File: src/rtl/player_state_engine_pkg.sv
// Shared definitions for the per-player fighting-state engine.
// Holds the state encoding, button bit positions, width defaults and the
// button-priority resolver used when the player is free to start an action.
package player_state_engine_pkg;

   // Width defaults
   localparam int unsigned DefStateDepth       = 3;
   localparam int unsigned DefInputDepth       = 5;
   localparam int unsigned DefSpriteIndexDepth = 4;

   // Button bit positions within player_buttons
   localparam int unsigned BtnForwards  = 0;
   localparam int unsigned BtnBackwards = 1;
   localparam int unsigned BtnGrab      = 2;
   localparam int unsigned BtnBlock     = 3;
   localparam int unsigned BtnKick      = 4;

   typedef enum logic [2:0] {
      StNothing   = 3'd0,
      StForwards  = 3'd1,
      StBackwards = 3'd2,
      StGrab      = 3'd3,
      StBlock     = 3'd4,
      StKick      = 3'd5,
      StWin       = 3'd6,
      StLose      = 3'd7
   } state_e;

   // Button priority: KICK > BLOCK > GRAB > BACKWARDS > FORWARDS, else idle.
   function automatic state_e pick_action(logic [BtnKick:0] btn);
      state_e st;
      st = StNothing;
      if (btn[BtnKick])           st = StKick;
      else if (btn[BtnBlock])     st = StBlock;
      else if (btn[BtnGrab])      st = StGrab;
      else if (btn[BtnBackwards]) st = StBackwards;
      else if (btn[BtnForwards])  st = StForwards;
      return st;
   endfunction

endpackage

File: src/rtl/player_input_latch.sv
// OR-latches button levels and hit-connection pulses between game frames.
// The tick_* outputs present everything seen since the last tick, including
// the current cycle, so an input raised in the tick cycle itself counts.
// All latches clear on a tick; nothing carries over to the following frame.
//
// Ports:
//   sys_clk, reset            clock, synchronous active-high reset
//   frame_tick                one-cycle strobe per game frame
//   player_buttons            button levels
//   player_attack_connected   our hit landed (pulse)
//   opponent_attack_connected opponent hit landed (pulse)
//   tick_buttons              buttons seen this frame
//   tick_player_hit           our hit seen this frame
//   tick_opponent_hit         opponent hit seen this frame
module player_input_latch #(
   parameter int unsigned INPUT_DEPTH = 5
) (
   input  logic                   sys_clk,
   input  logic                   reset,
   input  logic                   frame_tick,
   input  logic [INPUT_DEPTH-1:0] player_buttons,
   input  logic                   player_attack_connected,
   input  logic                   opponent_attack_connected,
   output logic [INPUT_DEPTH-1:0] tick_buttons,
   output logic                   tick_player_hit,
   output logic                   tick_opponent_hit
);

   logic [INPUT_DEPTH-1:0] pending_q, pending_d;
   logic                   p_hit_q, p_hit_d;
   logic                   o_hit_q, o_hit_d;

   always_comb begin
      tick_buttons      = pending_q | player_buttons;
      tick_player_hit   = p_hit_q | player_attack_connected;
      tick_opponent_hit = o_hit_q | opponent_attack_connected;

      pending_d = frame_tick ? '0   : tick_buttons;
      p_hit_d   = frame_tick ? 1'b0 : tick_player_hit;
      o_hit_d   = frame_tick ? 1'b0 : tick_opponent_hit;
   end

   always_ff @(posedge sys_clk) begin
      if (reset) begin
         pending_q <= '0;
         p_hit_q   <= 1'b0;
         o_hit_q   <= 1'b0;
      end else begin
         pending_q <= pending_d;
         p_hit_q   <= p_hit_d;
         o_hit_q   <= o_hit_d;
      end
   end

endmodule

File: src/rtl/player_state_engine.sv
// Per-player fighting-state machine, advanced once per game frame.
// Resolves win/lose, then action priority when actionable, and times each
// action with a frame counter. All outputs are registered and are computed
// from the next state, so they update on the edge that samples frame_tick.
//
// Ports:
//   sys_clk, reset            clock, synchronous active-high reset
//   frame_tick                one-cycle strobe per game frame
//   player_buttons            button levels (FWD, BACK, GRAB, BLOCK, KICK)
//   player_attack_connected   our hit landed (pulse)
//   opponent_attack_connected opponent hit landed (pulse)
//   player_state              current state code
//   frame_count               frames elapsed in current state
//   sprite_index              animation frame
//   actionable                next tick accepts a new action
//   attack_active             kick or grab in its active window
module player_state_engine
   import player_state_engine_pkg::*;
#(
   parameter int unsigned INPUT_DEPTH        = DefInputDepth,
   parameter int unsigned STATE_DEPTH        = DefStateDepth,
   parameter int unsigned SPRITE_INDEX_DEPTH = DefSpriteIndexDepth,
   parameter int unsigned FRAME_CNT_DEPTH    = 5,
   parameter int unsigned ANIM_SHIFT         = 1,
   parameter int unsigned KICK_STARTUP       = 3,
   parameter int unsigned KICK_ACTIVE        = 2,
   parameter int unsigned KICK_RECOVERY      = 5,
   parameter int unsigned GRAB_STARTUP       = 2,
   parameter int unsigned GRAB_ACTIVE        = 1,
   parameter int unsigned GRAB_RECOVERY      = 6,
   parameter int unsigned BLOCK_FRAMES       = 6,
   parameter int unsigned MOVE_FRAMES        = 4
) (
   input  logic                          sys_clk,
   input  logic                          reset,
   input  logic                          frame_tick,
   input  logic [INPUT_DEPTH-1:0]        player_buttons,
   input  logic                          player_attack_connected,
   input  logic                          opponent_attack_connected,
   output logic [STATE_DEPTH-1:0]        player_state,
   output logic [FRAME_CNT_DEPTH-1:0]    frame_count,
   output logic [SPRITE_INDEX_DEPTH-1:0] sprite_index,
   output logic                          actionable,
   output logic                          attack_active
);

   localparam int unsigned FcW        = FRAME_CNT_DEPTH;
   localparam int unsigned KickFrames = KICK_STARTUP + KICK_ACTIVE + KICK_RECOVERY;
   localparam int unsigned GrabFrames = GRAB_STARTUP + GRAB_ACTIVE + GRAB_RECOVERY;
   localparam int unsigned SpriteMax  = (2 ** SPRITE_INDEX_DEPTH) - 1;

   // Last frame of each action; the player may act again on the next tick.
   localparam logic [FcW-1:0] KickLast  = FcW'(KickFrames - 1);
   localparam logic [FcW-1:0] GrabLast  = FcW'(GrabFrames - 1);
   localparam logic [FcW-1:0] BlockLast = FcW'(BLOCK_FRAMES - 1);
   localparam logic [FcW-1:0] MoveLast  = FcW'(MOVE_FRAMES - 1);

   // Active windows, one bit wider so the end bound may equal 2^FcW.
   localparam logic [FcW:0] KickWinLo = (FcW + 1)'(KICK_STARTUP);
   localparam logic [FcW:0] KickWinHi = (FcW + 1)'(KICK_STARTUP + KICK_ACTIVE);
   localparam logic [FcW:0] GrabWinLo = (FcW + 1)'(GRAB_STARTUP);
   localparam logic [FcW:0] GrabWinHi = (FcW + 1)'(GRAB_STARTUP + GRAB_ACTIVE);

   logic [INPUT_DEPTH-1:0] tick_buttons;
   logic                   tick_player_hit;
   logic                   tick_opponent_hit;

   player_input_latch #(
      .INPUT_DEPTH (INPUT_DEPTH)
   ) u_input_latch (
      .sys_clk                   (sys_clk),
      .reset                     (reset),
      .frame_tick                (frame_tick),
      .player_buttons            (player_buttons),
      .player_attack_connected   (player_attack_connected),
      .opponent_attack_connected (opponent_attack_connected),
      .tick_buttons              (tick_buttons),
      .tick_player_hit           (tick_player_hit),
      .tick_opponent_hit         (tick_opponent_hit)
   );

   state_e                        state_q, state_d;
   logic [FcW-1:0]                frame_q, frame_d;
   logic [SPRITE_INDEX_DEPTH-1:0] sprite_q, sprite_d;
   logic                          actionable_q, actionable_d;
   logic                          attack_q, attack_d;

   state_e                        chosen;
   logic [FcW-1:0]                last_frame;
   logic                          is_action;
   logic [FcW-1:0]                anim_step;
   logic [FcW:0]                  frame_ext;

   // Next-state logic
   always_comb begin
      state_d = state_q;
      frame_d = frame_q;
      chosen  = pick_action(tick_buttons[BtnKick:0]);

      if (frame_tick) begin
         if (state_q == StWin || state_q == StLose) begin
            // Terminal until reset; counter parks at its maximum.
            if (frame_q != '1) frame_d = frame_q + 1'b1;
         end else if (tick_player_hit) begin
            state_d = StWin;
            frame_d = '0;
         end else if (tick_opponent_hit) begin
            state_d = StLose;
            frame_d = '0;
         end else if (actionable_q) begin
            state_d = chosen;
            // Idle loop counts up and wraps; any action (re)starts at 0.
            if (chosen == StNothing && state_q == StNothing) frame_d = frame_q + 1'b1;
            else                                             frame_d = '0;
         end else begin
            frame_d = frame_q + 1'b1;
         end
      end
   end

   // Output decode from the next state so outputs can be registered
   always_comb begin
      last_frame = '0;
      is_action  = 1'b1;
      unique case (state_d)
         StKick:                  last_frame = KickLast;
         StGrab:                  last_frame = GrabLast;
         StBlock:                 last_frame = BlockLast;
         StForwards, StBackwards: last_frame = MoveLast;
         default:                 is_action  = 1'b0;
      endcase

      actionable_d = (state_d == StNothing) || (is_action && frame_d == last_frame);

      frame_ext = {1'b0, frame_d};
      attack_d  = ((state_d == StKick) && frame_ext >= KickWinLo && frame_ext < KickWinHi) ||
                  ((state_d == StGrab) && frame_ext >= GrabWinLo && frame_ext < GrabWinHi);

      anim_step = frame_d >> ANIM_SHIFT;
      if (32'(anim_step) > SpriteMax) sprite_d = '1;
      else                            sprite_d = SPRITE_INDEX_DEPTH'(anim_step);
   end

   always_ff @(posedge sys_clk) begin
      if (reset) begin
         state_q      <= StNothing;
         frame_q      <= '0;
         sprite_q     <= '0;
         actionable_q <= 1'b1;
         attack_q     <= 1'b0;
      end else begin
         state_q      <= state_d;
         frame_q      <= frame_d;
         sprite_q     <= sprite_d;
         actionable_q <= actionable_d;
         attack_q     <= attack_d;
      end
   end

   assign player_state  = STATE_DEPTH'(state_q);
   assign frame_count   = frame_q;
   assign sprite_index  = sprite_q;
   assign actionable    = actionable_q;
   assign attack_active = attack_q;

endmodule
File: config.mk
export PLATFORM = asap7
export DESIGN_NAME = player_state_engine
export DESIGN_NICKNAME = d
export VERILOG_FILES = /design/src/rtl/player_state_engine_pkg.sv /design/src/rtl/player_input_latch.sv /design/src/rtl/player_state_engine.sv
export SDC_FILE = /design/constraint.sdc
export NUM_CORES = 1
export LEC_CHECK = 0
export ABC_AREA = 1
export BUFFER_PORTS_ARGS = -buffer_cell BUFx4_ASAP7_75t_R
export CAP_MARGIN = 20
export CELL_PAD_IN_SITES_DETAIL_PLACEMENT = 1
export CELL_PAD_IN_SITES_GLOBAL_PLACEMENT = 1
export CORE_MARGIN = 1.5
export CORE_UTILIZATION = 30
export CORNER = WC
export DETAILED_ROUTE_END_ITERATION = 10
export PLACE_DENSITY_LB_ADDON = 0.1
export SLEW_MARGIN = 20
export SYNTH_ARGS = -nofsm -noshare
export SYNTH_HDL_FRONTEND = slang
export SYNTH_SLANG_ARGS = --single-unit
File: constraint.sdc
# times in ps, capacitances in fF
create_clock -name sys_clk -period 550 [get_ports sys_clk]
set_input_delay 27.5 -clock sys_clk [delete_from_list [all_inputs] [get_ports sys_clk]]
set_output_delay 27.5 -clock sys_clk [all_outputs]
set_load 3 [all_outputs]
Yosys cells after proc, flatten, opt, wreduce, memory -nomap -nowiden
Cells that the tools add are included.
Operators by class
  bitwise operators: 3
  multiplexer cells: 20
  eq/ne operators: 9
  magnitude comparators: 5
  $add $sub $neg: 1
  reduce and logical (&&, ||, !) cells: 15
Operator list (count)
  $mux W5: 7
  $mux W3: 7
  $pmux W4 S4: 1
  $eq A3 B3 Y1 const B: 4
  $ge A5 B2 Y1 const B: 2
  $logic_not A3 Y1: 3
  $eq A3 B2 Y1 const B: 2
  $logic_and A1 B1 Y1: 6
  $add A5 B1 Y5 const B: 1
  $eq A5 B5 Y1: 1
  $lt A5 B2 Y1 const B: 1
  $lt A5 B3 Y1 const B: 1
  $ne A5 B5 Y1 const B: 1
  $or A5 B5 Y5: 1
  $reduce_or A5 Y1: 1
  $gt A4 B4 Y1 const B: 1
  $mux W2: 2
  $mux W4: 1
  $reduce_or A2 Y1: 2
  $eq A3 B1 Y1 const B: 1
  $logic_or A1 B1 Y1: 3
  $mux W1: 2
  $or A1 B1 Y1: 2
Storage, ports and cells
  word-level logic and storage cells: 61
  output and inout port bits: 14
  bits of input ports: 10
  register bits after elaboration: 21

Depth between registers and ports, before layout
Gate-level depths: netlist (run 1).
  word-level depth: 18
  mapped depth: 13
  depth with buffers taken out: 13

Modules after synthesis
Synthesis (run 1) repeated with hierarchy kept, for this count alone.
Second synthesis, totals
  cells, all modules: 200
  area, all modules: 21.185 um^2
By module, submodules not included
  player_state_engine: area an instance 17.073 um^2, cells an instance 162, seq. area each 2.916 um^2, instances 1
  player_input_latch: area an instance 4.112 um^2, cells an instance 38, seq. area each 2.041 um^2, instances 1

Worst setup path after synthesis (run 1)
OpenSTA, ideal clock, no wires.
  path type: register -> register
  start: reg frame_q[1], in the netlist frame_count[1]
  end: reg actionable_q, in the netlist actionable
  data required time: 520.0 ps
  setup time: 30.0 ps
  cell stages (with the launch flop): 12
  clock period less this slack: 440.2 ps
  arrival: 410.2 ps
  path buffers: 0
  path slack: 109.8 ps
  cells stage by stage: DFFHQNx1 > NOR2x2 > NAND3x2 > NOR2x2 > NAND2x2 > NAND2x2 > INVx2 > AOI21x1 > OAI21x1 > XOR2x1 > NAND2x1 > OAI21x1
Between the ends
  cells in the longest elaborated chain, start to end: 10
  elaborated cells on any way between the ends: 12
  those cells by class: add/sub (1); eq/ne (2); mux (7); reduce/logical (2)
RTL lines
  start, declared: RTL line player_state_engine.sv:83  | logic [FcW-1:0] frame_q, frame_d;
  start signal, assigned: RTL line player_state_engine.sv:153  | frame_q <= frame_d;
  $add A5 B1 Y5: RTL line player_state_engine.sv:103, player_state_engine.sv:113, player_state_engine.sv:116
  $mux W5: RTL line player_state_engine.sv:113  | if (chosen == StNothing && state_q == StNothing) frame_d = frame_q + 1'b1;
  $mux W5: RTL line player_state_engine.sv:110  | end else if (actionable_q) begin
  $mux W5: RTL line player_state_engine.sv:107  | end else if (tick_opponent_hit) begin
  $mux W5: RTL line player_state_engine.sv:104  | end else if (tick_player_hit) begin
  $mux W5: RTL line player_state_engine.sv:101  | if (state_q == StWin || state_q == StLose) begin
  $mux W5 (*): RTL line player_state_engine.sv:100  | if (frame_tick) begin
  $eq A5 B5 Y1 (*): RTL line player_state_engine.sv:133  | actionable_d = (state_d == StNothing) || (is_action && frame_d == last_frame);
  $logic_and A1 B1 Y1 (*): RTL line player_state_engine.sv:133
  $logic_or A1 B1 Y1 (*): RTL line player_state_engine.sv:133
  end signal, assigned: RTL line player_state_engine.sv:155  | actionable_q <= actionable_d;
  end, declared: RTL line player_state_engine.sv:85  | logic actionable_q, actionable_d;
Mark *: on every way between the ends. The rest lies on a longest branch, timed or not.
A chain may end at the register's enable or synchronous reset.

Worst setup path in the final report (run 1)
Same ends and word-level chain as after synthesis.

==> impl_metrics.ini, run 1 <==
[outcome]
status = finished clean

[detailed_routing]
vias_per_cell = 5.20
drtPass1Iterations = 2
final_antenna_net_count = 0
wire_per_inst_um = 1.48
drc_errors = 0
route.vias.total = 1310
drt-initial-drc-count = 16
drt-total-wl_um = 373

[setup_path]
rr_worst_depth = 11
crit_start = frame_count[1]$_SDFF_PP0_
crit_path_cell_trace = NOR2x2 > NAND3x2 > NOR2x2 > NAND2x2 > NAND2x2 > INVx2 > AOI21x1 > OAI21x1 > XOR2x1 > NAND2x1 > OAI21x1
cpPeakStageDelay_ps = 115
cp_num_buf_inv = 1
r2r_end = actionable$_SDFF_PP1_
r2r-start = frame_count[1]$_SDFF_PP0_
critPathTopFamily = simple AND/OR/NAND/NOR gates
crit_path_start_kind = register
crit_path_end_kind = register
crit_path_end = actionable$_SDFF_PP1_
worstPathRequired_ps = 601
cp_slowest_cell = DFFHQNx1
cp.depth = 11
critical_path_class = register to register
critPathMaxFanout = 5
r2r_slack_ps = 79
arrival_ps = 522

[clock_tree]
clk_latency_ps = 69
post_cts_resized = 0
clk_path_buf_depth = 2
path_clk_slew_ps = 55
cts_num_sinks = 17
cts_tree = done
numCtsBuffers = 3
clockRootBuffer = BUFx2
htree_levels = 1

[timing]
whs_ps = 8.86
finalWorstSetupSlack_ps = 78.9
max_clock_freq_ghz = 2.12
fin_setup_tns_ps = 0
worst_pin_slew_ps = 96.6
rsz0062_at_grt = no
slew_violations = 0
skew_ps = 7.61
setup_violations = 0
maxSlewHeadroom = 0.698
min_period_ps = 471
finalCritPeriodShare = 0.857
hold_viol = 0

[finish]
utilization = 0.375
drive_above_1_share = 0.345
final_cell_count_no_fill = 252
nFillCells = 389
n_antenna_cell = 0
nNetsFinal = 205
syn_to_final_growth_pct = 20.5
postLayoutCellArea_um2 = 23.6

[die]
num_io_pins = 24
dieWidth_um = 11.1
die-height_um = 11.1
die-area_um2 = 123
start_util = 0.311
core_um2 = 63.0
rows = 29

[placed_design]
numPlacedInstances = 247
dpl_cell_area_um2 = 23.1
io_buffers = 23
dp_slack_ps = 77.5
gp_congestion = 0.513
dpl.hpwl_um = 332

[synthesis]
postSynthCellCount = 172
synthSimpleGateAreaFrac = 0.373
yosysWarningCount = 1
synth_compound_area_frac = 0.205
synth_cell_type_count = 25
synthXorXnorAreaFrac = 0.0416
yosys.area.top_type = DFFHQNx1
synth_top_area_frac = 0.253
ys_ff_latch = 17
syn_avg_cell_area_um2 = 0.114
synthAdderAreaFrac = 0
synth_comb_area_leader = simple AND/OR/NAND/NOR gates
syn_area_um2 = 19.6
synth_nets = 182
seq_area_frac_synth = 0.253
synth_async_sr_flop_share = 0
synthFlopType = DFFHQNx1
synth_area_leaders = DFFHQNx1 25%, NAND2x1 8.9%, OAI21x1 8.9%, AOI21x1 8.3%, NOR2x1 8.0%

[worst_hold_path]
hold_path_class = input pin to register

[global_route]
grt_pass1_wl_um = 632
grt_overflow = 0
grt_use_total = 0.0407
grt_pass1_vias = 1373
grt_start_max_net_pins = 14

[pwr]
fin_total_pwr_mw = 0.0739
powerDensity_nw_per_um2 = 3130
ir_worst_vdd_mv = 0.681
p_leak_nw = 296

[flow_run]
drv_cap = 0
## tightest hold or removal path, cell delays in order
cell and delay (ps):
BUFx2 19, BUFx4 40, NOR2x1 19
## cell type report
class                      count  area (um2)  area share
tap                           58        1.69      0.0716
sequential                    17        4.96       0.210
multi-input combinational    110        12.2       0.514
timing repair buffer          24        2.42       0.102
inverter                      39        1.98      0.0839
clock buffer                   4       0.423      0.0179
## per-layer routing
metal / global-route usage / share of wire / wire, um / vias up
M7: 0 / 0 / 0 / -
M2: 0.0876 / 0.43 / 160 / 696
M4: 0.0131 / 0.035 / 13 / 20
M6: 0 / 0 / 0 / 0
M5: 0.0155 / 0.046 / 17 / 0
M3: 0.0808 / 0.49 / 182 / 36
M1: - / - / - / 558
## Yosys cell counts, types with 3 or more instances
cell type,count
AND2x2,12
AO21x1,5
AOI21x1,14
BUFx2,5
DFFHQNx1,17
INVx1,29
INVx2,7
NAND2x1,20
NAND2x2,4
NAND3x1,3
NOR2x1,18
NOR2x2,3
NOR3x1,3
OAI21x1,15
XOR2x2,4
## sequential cells by signal, indices dropped and copies added (netlist names)
name / count
frame_count: 5
u_input_latch.o_hit_q: 1
u_input_latch.pending_q: 5
player_state: 3
attack_active: 1
u_input_latch.p_hit_q: 1
actionable: 1
## logic make-up after synthesis
group           count (synthesis)
xor+xnor                        5
flops                          17
buf+inv                        45
simple gates                   69
compound gates                 36
## placed cells by master (no fill, tap or decap), drive strengths merged
cell type / n
AND2: 12
AO21: 5
OA21: 2
NAND3: 5
AOI21: 14
OR2: 1
BUF: 28
XOR2: 5
DFFHQN: 17
OAI21: 15
NOR3: 3
NAND2: 24
INV: 39
NOR2: 21
AND4: 1
AND3: 2
## power by group
group	internal [mW]	switching, mW
clock	0.0104	0.0101
sequential	0.0299	0.00125
combinational	0.00904	0.0129
total	0.0493	0.0242
## worst min-delay path by stage
stage	start	to	slack (ps)	cells after the start
after global placement	reset	player_state[1]$_SDFF_PP0_	72	2
after floorplan	player_buttons[0]	u_input_latch.pending_q[0]$_SDFF_PP0_	60	3
after global routing	reset	player_state[1]$_SDFF_PP0_	8	3
after CTS	reset	player_state[1]$_SDFF_PP0_	7	3
after detailed placement	reset	player_state[1]$_SDFF_PP0_	72	2
final	reset	player_state[1]$_SDFF_PP0_	9	3
## repair_timing
action,CTS,global route
setup buffers,0,0
endpoints found under the hold margin,4,0
hold buffers,1,0
Power figures use the tool's default switching activity.
==> inputs of run 2 (changes only) <==
--- a/config.mk
+++ b/config.mk
@@ -11,7 +11,7 @@
 export CELL_PAD_IN_SITES_DETAIL_PLACEMENT = 1
 export CELL_PAD_IN_SITES_GLOBAL_PLACEMENT = 1
 export CORE_MARGIN = 1.5
-export CORE_UTILIZATION = 30
+export CORE_UTILIZATION = 44
 export CORNER = WC
 export DETAILED_ROUTE_END_ITERATION = 10
 export PLACE_DENSITY_LB_ADDON = 0.1
==> run 2 against run 1 <==
Against the previous run:
- final area down 1.2%
- first-iteration DRC count fell by 25%
- flip-flop and latch count did not move
- sequential power about the same
- clock power about the same
- clock skew fell by 1.9 ps
- power fell by 0.32%
- global-route usage is 1.2 points higher
- combinational power about the same
- routed wire length fell by 2.1%
- setup slack worse by 2.3 ps
- critical path type unchanged
- critical endpoint unchanged
- largest power group unchanged
==> impl_metrics.ini, run 2 (synthesis results as in run 1) <==
[clock_tree]
numCtsBuffers = 3
clockRootBuffer = BUFx2
htree_levels = 1
clk_latency_ps = 68
path_clk_slew_ps = 51
post-cts-setup-buffers = 0
cts_tree = done
hold_buffers = 1
cts_num_sinks = 17
clk_path_buf_depth = 2
post_cts_resized = 0

[global_route]
grt_start_max_net_pins = 14
grt_use_total = 0.0524
grt_overflow = 0
grt_pass1_vias = 1362
grt_pass1_wl_um = 611

[pwr]
powerDensity_nw_per_um2 = 3150
fin_total_pwr_mw = 0.0736
p_leak_nw = 296
ir_worst_vdd_mv = 0.597

[timing]
max_clock_freq_ghz = 2.11
finalCritPeriodShare = 0.861
hold_viol = 0
min_period_ps = 473
setup_violations = 0
rsz0062_at_grt = no
finalWorstSetupSlack_ps = 76.6
slew_violations = 0
maxSlewHeadroom = 0.699
whs_ps = 9.98
fin_setup_tns_ps = 0
skew_ps = 5.73
worst_pin_slew_ps = 96.3

[finish]
drive_above_1_share = 0.345
multi_input_area_um2 = 12.2
final_common_cell = INVx1
nNetsFinal = 205
area.sequential_um2 = 4.96
n_antenna_cell = 0
syn_to_final_growth_pct = 19.0
nFillCells = 331
mostFrequentLayoutCells = 29 x INVx1, 23 x BUFx4, 20 x NAND2x1

[flow_run]
drv_cap = 0

[setup_path]
critPathMaxFanout = 5
cpPeakStageDelay_ps = 117
cp_slowest_cell = DFFHQNx1
arrival_ps = 526
crit_path_cell_trace = NOR2x2 > NAND3x2 > NOR2x2 > NAND2x2 > NAND2x2 > INVx2 > AOI21x1 > OAI21x1 > XOR2x1 > NAND2x1 > OAI21x1
crit_path_end_kind = register
worstPathRequired_ps = 602
cp_num_buf_inv = 1
crit_path_start_kind = register
critPathTopFamily = simple AND/OR/NAND/NOR gates
critical_path_class = register to register

[die]
core_um2 = 43.0
die-height_um = 9.68
die-area_um2 = 93.6
dieWidth_um = 9.68
rows = 24
num_io_pins = 24
start_util = 0.456

[detailed_routing]
drtPass1Iterations = 2
drt-initial-drc-count = 12
final_antenna_net_count = 0
drt-total-wl_um = 365
route.vias.total = 1329
wire_per_inst_um = 1.51
drc_errors = 0
vias_per_cell = 5.49

[placed_design]
dpl.hpwl_um = 324
gp_congestion = 0.484
io_buffers = 23
dp_slack_ps = 78.7

[outcome]
status = finished clean

[worst_hold_path]
hold_path_class = input pin to register
[run 2: routing by layer]
metal  up-vias  routed length (um)  global-route usage
M1         558                   -                   -
M2         716                 148               0.112
M3          38                 184               0.108
M4          17                  18              0.0139
M5           0                  13              0.0186
M6           0                   0                   0
M7           -                   0                   0
[run 2: final cells by class]
class,instances,share of cell area
clock buffers,4,0.0181
inverters,39,0.0849
flip-flops and latches,17,0.212
multi-input cells,110,0.521
repair buffers,24,0.104
well taps,48,0.0600
[run 2: worst paths after layout]
path	start	end	slack (ps)	cells after the start
worst max-delay path	frame_count[1]$_SDFF_PP0_	actionable$_SDFF_PP1_	77	11
worst min-delay path	reset	player_state[1]$_SDFF_PP0_	10	3
worst max register to register	frame_count[1]$_SDFF_PP0_	actionable$_SDFF_PP1_	77	11
worst min register to register	u_input_latch.pending_q[0]$_SDFF_PP0_	u_input_latch.pending_q[0]$_SDFF_PP0_	102	2
[run 2: through the flow]
stage / util / std cells / instance area, um2
floorplan: - / 172 / 19.6
global placement: 0.531 / 237 / 22.8
detailed placement: 0.531 / 237 / 22.8
CTS: 0.542 / 242 / 23.3
global route: 0.542 / 242 / 23.3
finish: 0.542 / 242 / 23.3
[run 2: tightest hold or removal path, stage by stage]
cell and delay, ps:
BUFx2 19, BUFx4 39, NOR2x1 19
[run 2: power breakdown]
group	switching, mW	internal [mW]	total [mW]
Clock	0.00981	0.0104	0.0202
Sequential	0.00127	0.0299	0.0312
Combinational	0.0129	0.00904	0.0222
==> inputs of run 3 (changes only) <==
--- a/config.mk
+++ b/config.mk
@@ -15,6 +15,7 @@
 export CORNER = WC
 export DETAILED_ROUTE_END_ITERATION = 10
 export PLACE_DENSITY_LB_ADDON = 0.1
+export REMOVE_ABC_BUFFERS = 1
 export SLEW_MARGIN = 20
 export SYNTH_ARGS = -nofsm -noshare
 export SYNTH_HDL_FRONTEND = slang
==> run 3 against run 2 <==
Against the previous run:
- first-iteration DRC count rose by 83%
- highest routed layer unchanged
- power fell by 0.24%
- sequential share of layout area did not move
- clock power barely moved
- routed wire length rose by 0.82%
- critical endpoint unchanged
- die area did not move
- largest cell class unchanged
- final cell count did not move
==> impl_metrics.ini, run 3 (synthesis results as in run 1) <==
[clock_tree]
clk_path_buf_depth = 2
htree_levels = 1
post-cts-setup-buffers = 0
numCtsBuffers = 3
path_clk_slew_ps = 49
clk_latency_ps = 68
cts_num_sinks = 17
cts_tree = done
clockRootBuffer = BUFx2

[timing]
setup_violations = 0
rsz0062_at_grt = no
whs_ps = 11.0
slew_violations = 0
fin_setup_tns_ps = 0
worst_pin_slew_ps = 96.4
skew_ps = 6.11
hold_viol = 0
finalCritPeriodShare = 0.860
maxSlewHeadroom = 0.699
finalWorstSetupSlack_ps = 76.9
max_clock_freq_ghz = 2.11
min_period_ps = 473

[setup_path]
worstPathRequired_ps = 601
r2r-start = frame_count[1]$_SDFF_PP0_
crit_path_start_kind = register
crit_start = frame_count[1]$_SDFF_PP0_
crit_path_end_kind = register
critPathMaxFanout = 5
critical_path_class = register to register
arrival_ps = 525
rr_worst_depth = 11

[finish]
final_common_cell = INVx1
nNetsFinal = 205
utilization = 0.542
n_antenna_cell = 0
syn_to_final_growth_pct = 19.0
mostFrequentLayoutCells = 29 x INVx1, 23 x BUFx4, 20 x NAND2x1
drive_above_1_share = 0.345
postLayoutCellArea_um2 = 23.3
final_cell_count_no_fill = 242

[detailed_routing]
drt-m2-wl_um = 152
wl_m4_um = 19
drt-total-wl_um = 368
drc_errors = 0
drt-initial-drc-count = 22
wire_per_inst_um = 1.52
vias_per_cell = 5.52
final_antenna_net_count = 0
route.m3.wl_um = 180
drtPass1Iterations = 4
route.vias.total = 1337

[pwr]
powerDensity_nw_per_um2 = 3150
p_leak_nw = 296
ir_worst_vdd_mv = 0.703
fin_total_pwr_mw = 0.0734

[outcome]
status = finished clean

[placed_design]
dpl_cell_area_um2 = 22.8
dpl.hpwl_um = 317
dp_slack_ps = 75.1
io_buffers = 23
numPlacedInstances = 237
gp_congestion = 0.498

[worst_hold_path]
hold_start = reset
hold_path_depth = 3
hold_path_class = input pin to register

[die]
num_io_pins = 24
dieWidth_um = 9.68
die-area_um2 = 93.6
start_util = 0.456
rows = 24
die-height_um = 9.68
core_um2 = 43.0

[global_route]
grt_pass1_vias = 1391
grt_overflow = 0
grt_pass1_wl_um = 629
grt_start_max_net_pins = 14
grt_use_total = 0.0540

[flow_run]
drv_cap = 0
==> run 3: timing repair <==
action,4_1_cts,5_1_grt
resized for setup,0,0
hold buffers,1,0
setup endpoints to repair,0,0
endpoints found under the hold margin,4,0
==> run 3: final timing paths <==
kind / end / slack, ps
worst max-delay path: actionable$_SDFF_PP1_ / 77
worst min-delay path: frame_count[4]$_SDFF_PP0_ / 11
worst max register to register: actionable$_SDFF_PP1_ / 77
worst min register to register: u_input_latch.pending_q[0]$_SDFF_PP0_ / 102
==> run 3: cell type report <==
class,instances,area (um2)
inverters,39,1.98
well taps,48,1.40
multi-input cells,110,12.2
fillers,331,19.7
repair buffers,24,2.42
flip-flops and latches,17,4.96
clock buffers,4,0.423
==> run 3: layer usage <==
| layer | up-vias | track usage | share of wire |
|---|---|---|---|
| M6 | 0 | 0 | 0 |
| M3 | 45 | 0.105 | 0.49 |
| M5 | 0 | 0.0195 | 0.043 |
| M7 | - | 0 | 0 |
| M4 | 20 | 0.0152 | 0.052 |
| M1 | 558 | - | - |
| M2 | 714 | 0.122 | 0.41 |
==> run 3: critical path, cell delays in order, from the launching register on <==
cell      delay [ps]
DFFHQNx1         115
NOR2x2            41
NAND3x2           41
NOR2x2            30
NAND2x2           33
NAND2x2           22
INVx2             14
AOI21x1           15
OAI21x1           56
XOR2x1            49
NAND2x1           19
OAI21x1           18
==> run 3: power breakdown <==
group	internal (mW)	switching (mW)	leakage (nW)
Clock	0.0103	0.00962	7.07
Combinational	0.00904	0.0129	243
Sequential	0.0299	0.00127	45.9
Total	0.0493	0.0238	296
